### src/rtl/wb_lsu_master_v2.sv
// Single-beat Wishbone classic master for the LSU. Requests and responses are registered.
// It detects misaligned accesses, handles ERR termination and a watchdog, and extends load data.
module wb_lsu_master_v2 #(
    parameter int DATA_WIDTH     = 32,
    parameter int ADDR_WIDTH     = 32,
    parameter int TIMEOUT_CYCLES = 255
) (
    input  logic                    i_CLK,
    input  logic                    i_RSTN,
    output logic [ADDR_WIDTH-1:0]   o_ADDR,
    output logic [DATA_WIDTH-1:0]   o_DATA,
    input  logic [DATA_WIDTH-1:0]   i_DATA,
    output logic                    o_WE,
    output logic [DATA_WIDTH/8-1:0] o_SEL,
    output logic                    o_STB,
    output logic                    o_CYC,
    input  logic                    i_ACK,
    input  logic                    i_ERR,
    input  logic                    i_LSU_REQ,
    input  logic [ADDR_WIDTH-1:0]   i_LSU_ADDR,
    input  logic [DATA_WIDTH-1:0]   i_LSU_DATA,
    input  logic                    i_LSU_WE,
    input  logic [1:0]              i_LSU_SIZE,
    input  logic                    i_LSU_UNS,
    output logic [DATA_WIDTH-1:0]   o_LSU_DATA,
    output logic                    o_LSU_GNT,
    output logic                    o_LSU_ERR,
    output logic                    o_BUSY
);

    localparam int NB  = DATA_WIDTH / 8;
    localparam int LW  = $clog2(NB);
    localparam int WDW = (TIMEOUT_CYCLES > 1) ? $clog2(TIMEOUT_CYCLES) : 1;

    typedef enum logic [1:0] {IDLE, BUS, RESP} state_t;

    state_t          state, state_n;
    logic [LW-1:0]   lane_q;
    logic [1:0]      size_q;
    logic            uns_q, we_q;
    logic [WDW-1:0]  wdt;

    logic            legal, timeout, start, reject, done, done_err;
    logic [LW-1:0]   lane_in;
    logic [NB-1:0]   sel_n;
    logic [DATA_WIDTH-1:0] wdata_n, shifted, ext;
    logic            sign;

    assign lane_in = i_LSU_ADDR[LW-1:0];
    assign o_BUSY  = (state != IDLE);
    assign timeout = (TIMEOUT_CYCLES != 0) && (wdt == WDW'(TIMEOUT_CYCLES - 1));

    always_comb begin
        case (i_LSU_SIZE)
            2'b00:   legal = 1'b1;
            2'b01:   legal = ~i_LSU_ADDR[0];
            2'b10:   legal = (i_LSU_ADDR[1:0] == 2'b00);
            default: legal = (DATA_WIDTH == 64) && (i_LSU_ADDR[2:0] == 3'b000);
        endcase
    end

    always_ff @(posedge i_CLK or negedge i_RSTN) begin
        if (!i_RSTN) state <= IDLE;
        else         state <= state_n;
    end

    always_comb begin
        state_n  = state;
        start    = 1'b0;
        reject   = 1'b0;
        done     = 1'b0;
        done_err = 1'b0;
        case (state)
            IDLE: if (i_LSU_REQ) begin
                if (legal) begin
                    start   = 1'b1;
                    state_n = BUS;
                end else begin
                    reject  = 1'b1;
                    state_n = RESP;
                end
            end
            BUS: if (i_ERR || i_ACK || timeout) begin
                // ERR beats ACK; watchdog only matters when neither arrived
                done     = 1'b1;
                done_err = i_ERR || !i_ACK;
                state_n  = RESP;
            end
            RESP:    state_n = IDLE;
            default: state_n = IDLE;
        endcase
    end

    // Store data replicated per access size; lane mask shifted to the byte offset
    always_comb begin
        wdata_n = '0;
        sel_n   = '0;
        for (int b = 0; b < NB; b++) begin
            wdata_n[b*8 +: 8] = i_LSU_DATA[(b & ((1 << i_LSU_SIZE) - 1))*8 +: 8];
            sel_n[b] = (b >= int'(lane_in)) && (b < int'(lane_in) + (1 << i_LSU_SIZE));
        end
    end

    always_comb begin
        shifted = i_DATA >> {lane_q, 3'b000};
        case (size_q)
            2'b00:   sign = shifted[7];
            2'b01:   sign = shifted[15];
            2'b10:   sign = shifted[31];
            default: sign = shifted[DATA_WIDTH-1];
        endcase
        ext = '0;
        for (int i = 0; i < DATA_WIDTH; i++)
            ext[i] = (i < (8 << size_q)) ? shifted[i] : (sign & ~uns_q);
    end

    always_ff @(posedge i_CLK or negedge i_RSTN) begin
        if (!i_RSTN) begin
            o_ADDR     <= '0;
            o_DATA     <= '0;
            o_SEL      <= '0;
            o_WE       <= 1'b0;
            o_STB      <= 1'b0;
            o_CYC      <= 1'b0;
            o_LSU_DATA <= '0;
            o_LSU_GNT  <= 1'b0;
            o_LSU_ERR  <= 1'b0;
            lane_q     <= '0;
            size_q     <= '0;
            uns_q      <= 1'b0;
            we_q       <= 1'b0;
            wdt        <= '0;
        end else begin
            if (state == IDLE && i_LSU_REQ) begin
                lane_q <= lane_in;
                size_q <= i_LSU_SIZE;
                uns_q  <= i_LSU_UNS;
                we_q   <= i_LSU_WE;
            end
            if (start) begin
                o_CYC  <= 1'b1;
                o_STB  <= 1'b1;
                o_WE   <= i_LSU_WE;
                o_ADDR <= i_LSU_ADDR;
                o_SEL  <= sel_n;
                o_DATA <= wdata_n;
                wdt    <= '0;
            end else if (state == BUS) begin
                wdt <= wdt + 1'b1;
            end
            if (done) begin
                o_CYC      <= 1'b0;
                o_STB      <= 1'b0;
                o_WE       <= 1'b0;
                o_ADDR     <= '0;
                o_SEL      <= '0;
                o_DATA     <= '0;
                o_LSU_GNT  <= 1'b1;
                o_LSU_ERR  <= done_err;
                o_LSU_DATA <= (done_err || we_q) ? '0 : ext;
            end else if (reject) begin
                o_LSU_GNT  <= 1'b1;
                o_LSU_ERR  <= 1'b1;
                o_LSU_DATA <= '0;
            end else begin
                o_LSU_GNT  <= 1'b0;
            end
        end
    end

endmodule
### config.mk
export PLATFORM = ihp-sg13g2
export DESIGN_NAME = wb_lsu_master_v2
export DESIGN_NICKNAME = d
export VERILOG_FILES = /design/src/rtl/wb_lsu_master_v2.sv
export SDC_FILE = /design/constraint.sdc
export NUM_CORES = 1
export LEC_CHECK = 0
export BUFFER_PORTS_ARGS = -buffer_cell sg13g2_buf_2
export CAP_MARGIN = 20
export CORE_ASPECT_RATIO = 0.8
export CORE_MARGIN = 22
export CORE_UTILIZATION = 52
export DETAILED_ROUTE_END_ITERATION = 10
export HOLD_SLACK_MARGIN = 0.05
export PLACE_DENSITY = 0.84
export SLEW_MARGIN = 20
export SYNTH_ARGS = -nofsm -noshare
export SYNTH_HDL_FRONTEND = slang
export SYNTH_SLANG_ARGS = --single-unit
export TNS_END_PERCENT = 5
### constraint.sdc
create_clock -name i_CLK -period 1.37 [get_ports i_CLK]
set_input_delay 0.2055 -clock i_CLK [delete_from_list [all_inputs] [get_ports i_CLK]]
set_output_delay 0.2055 -clock i_CLK [all_outputs]
set_load 0.02 [all_outputs]
==> results of run 1 <==
-- kinds of logic after synthesis --
logic type / Yosys count
xor+xnor: 4
flops: 120
mux: 23
buf+inv: 124
compound gates: 179
simple gates: 235
-- power by group --
| part | total (mW) | internal, mW | switching [mW] |
|---|---|---|---|
| Clock | 4.86 | 3.47 | 1.39 |
| Sequential | 6.01 | 5.73 | 0.281 |
| Combinational | 2.41 | 0.993 | 1.42 |
| Total | 13.3 | 10.2 | 3.09 |
-- through the flow --
stage | power (mW) | hold slack [ns] | instances | instance area [um2] | utilization
2_1_floorplan | 7.33 | 0.272 | 685 | 11100 | -
3_3_place_gp | 8.26 | 0.274 | 953 | 13300 | 0.635
3_5_place_dp | 8.33 | 0.280 | 953 | 13300 | 0.635
4_1_cts | 13.3 | 0.0503 | 1049 | 15400 | 0.738
5_1_grt | 13.7 | 0.0512 | 1050 | 15500 | 0.740
6_report | 13.3 | 0.0647 | 1050 | 15500 | 0.740
-- worst max-delay path, stage by stage --
cell	delay, ns
dlygate4sd3_1	0.37
buf_2	0.09
or2_1	0.11
o21ai_1	0.15
buf_1	0.22
buf_1	0.21
nand3_1	0.15
o21ai_1	0.08
-- final timing paths --
kind | startpoint | endpoint | depth (start not counted)
max reg2reg | lane_q[1] | o_LSU_DATA[30] | 6
min in group asynchronous | i_RSTN | o_LSU_DATA[3] | 1
max | i_ACK | o_ADDR[31] | 8
max in group asynchronous | i_RSTN | o_ADDR[21] | 3
min | i_LSU_DATA[26] | o_DATA[26] | 3
min reg2reg | o_DATA[16] | o_DATA[16] | 2
-- cells in the mapped netlist, types with 13 or more instances --
cell | instances | area (um2)
a21oi_1 | 51 | 463
a22oi_1 | 24 | 260
buf_1 | 23 | 167
buf_2 | 15 | 136
buf_4 | 14 | 203
dfrbpq_1 | 120 | 5880
inv_1 | 69 | 376
mux2_1 | 23 | 417
nand2_1 | 30 | 218
nand2b_1 | 20 | 181
nand3_1 | 108 | 980
nor2_1 | 26 | 189
nor2b_1 | 13 | 118
o21ai_1 | 103 | 934
or2_1 | 18 | 163
-- area by class of cell --
type / instances / area, um2
clock buffer: 49 / 1500
clock inverter: 8 / 43.5
fill: 889 / 5430
inverter: 70 / 386
multi-input combinational: 441 / 4240
sequential: 120 / 5880
timing repair buffer: 362 / 3430
-- metal layers --
metal | track usage | vias to the layer above | part of all wire
Metal5 | 0 | - | 0.00050
Metal3 | 0.164 | 184 | 0.42
Metal1 | - | 3162 | -
Metal2 | 0.286 | 2796 | 0.54
Metal4 | 0.00158 | 4 | 0.037
-- sequential cells by signal (all words and copies together) (netlist names), 2 cells and up --
register and cells:
lane_q 2, o_DATA 32, o_ADDR 32, o_LSU_DATA 32, o_SEL 4, wdt 8
size_q 2, state 2
-- timing repair --
| item | in CTS | in global routing |
|---|---|---|
| gates cloned | 0 | 0 |
| setup endpoints to repair | 6 | 32 |
| hold buffers | 37 | 1 |
| pin swaps | 1 | 0 |
| setup buffers | 2 | 0 |
| hold endpoints to repair | 38 | 1 |
| resized for setup | 0 | 5 |
==> flow_summary.json, run 1 <==
{
  "area_growth_pct": 39.9,
  "grt_max_degree": 17,
  "drt_drc_violations_left": 0,
  "ant_nets": 0,
  "arrival_ns": 1.57,
  "io_buffers": 210,
  "final.setup.tns_ns": 0,
  "drv_fanout": 1,
  "vias": 6146,
  "mappedNetlistArea_mm2": 0.0111,
  "synth_area_per_cell_um2": 16.1,
  "grt_overflow": 0,
  "synth-compound-area-share": 0.151,
  "power.density_mw_per_mm2": 858,
  "rsz0062_at_grt": "true",
  "synth_comb_area_leader": "simple AND/OR/NAND/NOR gates",
  "layout.nets": 1149,
  "drv_cap": 0,
  "ctsRootBufferMaster": "buf_8",
  "critPathMaxFanout": 8,
  "outcome": "complete, but fails checks",
  "cp-end-kind": "flop",
  "hold_viol": 0,
  "fin_ws_ns": 0.0164,
  "fin_crit_sh": 0.988,
  "place_congestion": 0.598,
  "dieArea_mm2": 0.0361,
  "failed_checks": "fanout limit",
  "cp.required_ns": 1.59,
  "yosysWarnings": 1,
  "p_leak_nw": 481,
  "wl_metal2_um": 16200,
  "skew_ns": 0.0103,
  "drtPass1Iterations": 4,
  "num_tap_cells": 0,
  "max-vdd-ir-drop_uv": 10500,
  "clkLatencyLatePin_ns": 0.36,
  "place_ws_ns": -0.00128,
  "finalWirelength_um": 29800,
  "final_common_cell": "buf_2",
  "clkTransAtPathRegs_ns": 0.02,
  "post-route-min-period_ns": 1.35,
  "final_cell_mix": "buf_2 (222), dfrbpq_1 (120), nand3_1 (108), o21ai_1 (103), buf_1 (97)",
  "wl_per_cell_um": 28.4,
  "die_width_um": 207,
  "cts_sinks": 120,
  "synth_ff_type": "dfrbpq_1",
  "drive_gt1_frac": 0.270,
  "dieHeight_um": 174,
  "grt_pass1_wl_um": 45300,
  "n_antenna_cell": 0,
  "synth_cells": 685,
  "cts_tree": "done",
  "grt_usage": 0.110,
  "cts_made_buffers": 49,
  "wl_metal4_um": 1100,
  "cp-start-kind": "input pin",
  "drtIter0Drc": 361,
  "io_pins": 211,
  "start_util": 0.529,
  "htreeDepth": 5,
  "slew_viol_final": 0,
  "core_mm2": 0.0209,
  "critPathKind": "in -> reg",
  "grt_pass1_vias": 6323,
  "synth_mux_area_frac": 0.0377,
  "syn_nets": 790,
  "worstHoldPathType": "in -> reg",
  "route.metal3.wl_um": 12500,
  "synth.distinct_cells": 33,
  "setup_viol": 0,
  "clock_path_buffers": 3,
  "r2r_slack_ns": 0.06,
  "dp_hpwl_um": 22400,
  "tightestPinTransition_ns": 0.358,
  "row_count": 34,
  "seq_area_frac_synth": 0.531,
  "synth-simple-area-share": 0.188,
  "viasPerCell": 5.85,
  "relSlewSlack": 0.857,
  "fmax_mhz": 739,
  "ys_ff_latch": 120,
  "synthXorXnorAreaFrac": 0.00525,
  "antenna_found_initial": 0
}
Power figures use the tool's default switching activity.
==> run 2: changes to the inputs <==
- ABC_AREA: not set -> 1
==> flow_summary.json, run 2 <==
{
  "skew_ns": 0.00705,
  "placed_cell_area_mm2": 0.0131,
  "clock_path_buffers": 3,
  "r2r_cells": 9,
  "synth.top_cell.area_share": 0.540,
  "clkTransAtPathRegs_ns": 0.02,
  "timing.rr.end": "o_ADDR[9]",
  "fin_area_mm2": 0.0153,
  "finalWirelength_um": 30600,
  "drt_drc_violations_left": 0,
  "yosysWarnings": 1,
  "route.metal3.wl_um": 12200,
  "synth_area_per_cell_um2": 15.6,
  "seqPwrFrac": 0.445,
  "io_pins": 211,
  "ctsRootBufferMaster": "buf_8",
  "core_mm2": 0.0207,
  "hold_viol": 0,
  "dieArea_mm2": 0.0357,
  "ys_top_cells_by_count": "o21ai_1 (137), nand2_1 (133), dfrbpq_1 (120)",
  "grt_overflow": 0,
  "ys_ff_latch": 120,
  "dp.cells": 953,
  "yosysMostFrequentCell": "o21ai_1",
  "p_comb_frac": 0.203,
  "drive_gt1_frac": 0.291,
  "synth_area_leaders": "dfrbpq_1 (54%), o21ai_1 (11%), nand2_1 (8.9%)",
  "clkLatencyLatePin_ns": 0.36,
  "max-vdd-ir-drop_uv": 11900,
  "io_buffers": 210,
  "antenna_found_initial": 0,
  "synth_ff_type": "dfrbpq_1",
  "total_power_mw": 13.8,
  "critPathKind": "in -> reg",
  "place_ws_ns": 0.0579,
  "post-route-min-period_ns": 1.33,
  "syn_nets": 801,
  "die_width_um": 206,
  "grt_pass1_wl_um": 45900,
  "nFillCells": 862,
  "swShare": 0.247,
  "tightestPinTransition_ns": 0.344,
  "critPathMaxFanout": 8,
  "startpoint": "i_LSU_ADDR[0]",
  "synth_cells": 696,
  "p_int_mw": 10.4,
  "hold_slack_ns": 0.0607,
  "cts_tree": "done",
  "failed_checks": "fanout limit",
  "fin_crit_sh": 0.969,
  "vias": 6248,
  "wl_metal2_um": 16200,
  "fin_util": 0.739,
  "wl_per_cell_um": 29.0,
  "relSlewSlack": 0.863,
  "grt_max_degree": 17,
  "ant_nets": 0,
  "cp.required_ns": 1.58,
  "cts_made_buffers": 49,
  "arrival_ns": 1.54,
  "dp_hpwl_um": 21900,
  "synth.distinct_cells": 27,
  "row_count": 34,
  "layout.nets": 1152,
  "power.share.clock": 0.351,
  "htreeDepth": 5,
  "mappedNetlistArea_mm2": 0.0109,
  "r2r-start": "wdt[3]",
  "cp-start-kind": "input pin",
  "num_tap_cells": 0,
  "dieHeight_um": 173,
  "viasPerCell": 5.93,
  "r2r_slack_ns": 0.08,
  "power.density_mw_per_mm2": 901,
  "final.setup.tns_ns": 0,
  "drv_cap": 0,
  "reg_top3": "o_ADDR (32), o_DATA (32), o_LSU_DATA (32)",
  "wl_metal4_um": 2150,
  "setup_viol": 0,
  "yosysTopAreaCell": "dfrbpq_1",
  "final_common_cell": "buf_2",
  "slew_viol_final": 0,
  "area_growth_pct": 40.7,
  "place_congestion": 0.601,
  "grt_pass1_vias": 6336,
  "drv_fanout": 1,
  "outcome": "complete, but fails checks",
  "fin_ws_ns": 0.0429,
  "switchingPower_mw": 3.42,
  "p_leak_nw": 485,
  "seq_area_frac_synth": 0.540,
  "final_cells": 1053,
  "final_cell_mix": "buf_2 (223), o21ai_1 (137), nand2_1 (132), dfrbpq_1 (119), inv_1 (86)",
  "start_util": 0.525,
  "worstHoldPathType": "in -> reg",
  "cts_sinks": 120,
  "grt_usage": 0.114,
  "n_antenna_cell": 0,
  "cp-end-kind": "flop",
  "drtIter0Drc": 421,
  "drtPass1Iterations": 5,
  "fmax_mhz": 754,
  "endpoint": "o_DATA[28]"
}
[run 2: cell types whose count changed after synthesis, moves of 10 or more]
cell	change
a21oi_1	-27
a22oi_1	-22
buf_4	-10
nand2_1	+103
nand3_1	-46
nor2b_1	-12
o21ai_1	+34
or2_1	-18
[run 2: critical path: stages]
cell and delay, ns:
dlygate4sd3_1 0.35, buf_2 0.11, nand2_1 0.07, nand2_1 0.05, o21ai_1 0.08, nand2_2 0.09
buf_1 0.19, buf_1 0.19, nand3_1 0.13, o21ai_1 0.08
[run 2: worst min-delay path by stage]
stage / start / endpoint / cells after the start
finish: i_LSU_SIZE[0] / size_q[0] / 3
CTS: i_LSU_SIZE[0] / size_q[0] / 3
global placement: wdt[2] / wdt[2] / 2
detailed placement: o_DATA[30] / o_DATA[30] / 2
floorplan: wdt[2] / wdt[2] / 2
global route: i_LSU_SIZE[0] / size_q[0] / 3
[run 2: cells by family (layout without fill, tap and decap cells)]
| group | count (synthesis) | after routing | share of synthesized area |
|---|---|---|---|
| multiplexers | 16 | 16 | 0.0267 |
| buffers and inverters | 133 | 490 | 0.0975 |
| AND/OR/NAND/NOR | 260 | 260 | 0.195 |
| flip-flops | 120 | 120 | 0.540 |
| XOR/XNOR | 1 | 1 | 0.00133 |
| AO/OA/AOI/OAI | 166 | 166 | 0.140 |
[run 2: area by class of cell]
| class | count | area, um2 | area share |
|---|---|---|---|
| Timing Repair Buffer | 348 | 3450 | 0.225 |
| Multi-Input combinational cell | 443 | 3960 | 0.258 |
| Sequential cell | 120 | 5880 | 0.384 |
| Clock buffer | 49 | 1500 | 0.0981 |
| Clock inverter | 8 | 43.5 | 0.00284 |
| Inverter | 85 | 494 | 0.0322 |
[run 2: power by group through the flow]
stage	Clock, mW	Combinational, mW	Sequential (mW)
after global placement	0	2.59	6.12
final	4.85	2.81	6.15
after floorplan	0	1.22	6.48
after global routing	5.07	3.06	6.20
after detailed placement	0	2.65	6.14
after CTS	4.84	2.74	6.13
[run 2: metal layers]
layer / vias to the layer above / global-route usage / share of wire
Metal1: 3083 / - / -
Metal2: 2868 / 0.293 / 0.53
Metal3: 291 / 0.164 / 0.40
Metal4: 6 / 0.0124 / 0.070
Metal5: - / 0 / 0.0012
[run 2: timing repair]
action                                  4_1_cts  5_1_grt
gates resized for setup                       0        8
hold endpoints to repair                     42        0
setup buffers                                 0        1
endpoints found under the setup margin        0       26
hold buffers                                 42        0
==> run 3: changes to the inputs <==
- CORE_UTILIZATION: 52 -> 47
- PLACE_DENSITY: 0.84 -> 0.77
==> flow_summary.json, run 3 (synthesized netlist as in run 2, its figures left out) <==
{
  "n_antenna_cell": 0,
  "cpMaxStageDelayCell": "nand2_2",
  "critPathKind": "reg -> reg",
  "p_leak_nw": 586,
  "final_common_cell": "buf_2",
  "failed_checks": "fanout limit",
  "crit_family": "simple AND/OR/NAND/NOR gates",
  "final_cell_mix": "buf_2 (231), o21ai_1 (137), nand2_1 (129), dfrbpq_1 (118), inv_1 (86)",
  "drtIter0Drc": 440,
  "worstPathCellList": "nand2b_1, nor2b_2, nand2_2, buf_1, buf_1, nand3_1, o21ai_1",
  "rsz0062_at_grt": "false",
  "nFillCells": 1034,
  "regArea_mm2": 0.00588,
  "clkTransAtPathRegs_ns": 0.02,
  "drv_cap": 0,
  "cp.required_ns": 1.60,
  "final.setup.tns_ns": 0,
  "viasPerCell": 5.80,
  "p_int_mw": 10.4,
  "setup_viol": 0,
  "r2r_cells": 7,
  "swShare": 0.244,
  "r2r_slack_ns": 0.09,
  "dp.cells": 950,
  "holdPathStages": 3,
  "grt_max_degree": 17,
  "finalWirelength_um": 29900,
  "io_pins": 211,
  "fin_crit_sh": 0.937,
  "ant_nets": 0,
  "vias": 6118,
  "final_cells": 1054,
  "worstHoldPathType": "in -> reg",
  "max-vdd-ir-drop_uv": 14300,
  "timing.rr.end": "o_DATA[18]",
  "r2r-start": "state[1]",
  "layout.nets": 1153,
  "grt_pass1_vias": 6274,
  "reg_top3": "o_ADDR (32), o_DATA (32), o_LSU_DATA (32)",
  "hold_slack_ns": 0.0756,
  "drive_gt1_frac": 0.299,
  "power.density_mw_per_mm2": 896,
  "cpMostUsedCell": "buf_1",
  "place_congestion": 0.613,
  "relSlewSlack": 0.866,
  "start_util": 0.485,
  "worstHoldStart": "i_LSU_ADDR[1]",
  "grt_overflow": 0,
  "cp-end-kind": "flop",
  "clkLatencyLatePin_ns": 0.36,
  "outcome": "complete, but fails checks",
  "worstHoldEndpoint": "lane_q[1]",
  "seqPwrFrac": 0.447,
  "cts_tree": "done",
  "switchingPower_mw": 3.36,
  "antenna_found_initial": 0,
  "dieHeight_um": 180,
  "critPathMaxFanout": 8,
  "ctsRootBufferMaster": "buf_8",
  "wl_per_cell_um": 28.4,
  "cpPeakStageDelay_ns": 0.19,
  "post-route-min-period_ns": 1.28,
  "tightestPinTransition_ns": 0.335,
  "row_count": 35,
  "htreeDepth": 5,
  "fin_util": 0.683,
  "skew_ns": 0.0120,
  "core_mm2": 0.0225,
  "total_power_mw": 13.8,
  "grt_pass1_wl_um": 45300,
  "slew_viol_final": 0,
  "area_growth_pct": 41.0,
  "dieArea_mm2": 0.0386,
  "cts_made_buffers": 49,
  "power.share.clock": 0.350,
  "cp-start-kind": "flop",
  "fmax_mhz": 779,
  "grt_usage": 0.104,
  "io_buffers": 210,
  "drv_fanout": 1,
  "dp_hpwl_um": 22400,
  "multi_input_comb_area_mm2": 0.00397,
  "hold_viol": 0,
  "arrival_ns": 1.51,
  "drt_drc_violations_left": 0,
  "num_tap_cells": 0,
  "crit_buf_inv": 2,
  "drtPass1Iterations": 4,
  "die_width_um": 214,
  "clock_path_buffers": 3,
  "p_comb_frac": 0.203,
  "cts_sinks": 120
}
==> run 3: changes by cell type in the layout (fill, tap and decap cells not counted), moves of 2 or more <==
cell / previous run / this run
nand2_2: 7 / 10
buf_4: 8 / 3
nand2_1: 132 / 129
buf_8: 38 / 40
buf_2: 223 / 231
buf_1: 70 / 66
==> run 3: per-layer routing <==
| layer | vias up | wire, um | track usage |
|---|---|---|---|
| Metal2 | 2831 | 16000 | 0.265 |
| Metal1 | 3073 | - | - |
| Metal4 | 2 | 1430 | 0.00554 |
| Metal3 | 212 | 12400 | 0.156 |
| Metal5 | - | 1 | 0 |
==> run 3: worst max path at each step <==
stage | from | endpoint | cells after the start
floorplan | state[1] | wdt[4] | 10
global placement | wdt[3] | o_LSU_DATA[3] | 9
detailed placement | wdt[3] | o_LSU_DATA[21] | 9
CTS | wdt[3] | o_DATA[18] | 10
global route | state[0] | o_LSU_DATA[6] | 8
finish | state[1] | o_DATA[18] | 7
==> run 3: repair_timing <==
item	CTS	global route
resized for setup	0	13
hold endpoints to repair	41	1
endpoints found under the setup margin	0	80
setup buffers	0	5
hold buffers	41	1
==> run 3: worst register-to-register path, stage by stage (launching register included) <==
cell,delay [ns]
dfrbpq_1,0.18
nand2b_1,0.11
nor2b_2,0.17
nand2_2,0.19
buf_1,0.18
buf_1,0.17
nand3_1,0.09
o21ai_1,0.06
==> run 3: metrics by stage <==
stage,setup slack (ns),instance area (um2)
2_1_floorplan,0.306,10900
3_3_place_gp,0.0637,13100
3_5_place_dp,0.0200,13100
4_1_cts,0.0209,15300
5_1_grt,0.00579,15400
6_report,0.0869,15400
==> run 3: cell type report <==
cell class                      instances  area share
Clock buffer                           49      0.0979
Clock inverter                          8     0.00283
Inverter                               85      0.0324
Multi-Input combinational cell        443       0.258
Sequential cell                       120       0.383
Timing Repair Buffer                  349       0.226
==> run 3: power groups by stage <==
stage / Clock, mW / Combinational, mW / Sequential (mW)
floorplan: 0 / 1.22 / 6.48
global placement: 0 / 2.62 / 6.14
detailed placement: 0 / 2.66 / 6.15
CTS: 4.83 / 2.74 / 6.13
global route: 5.03 / 3.06 / 6.20
finish: 4.82 / 2.80 / 6.14
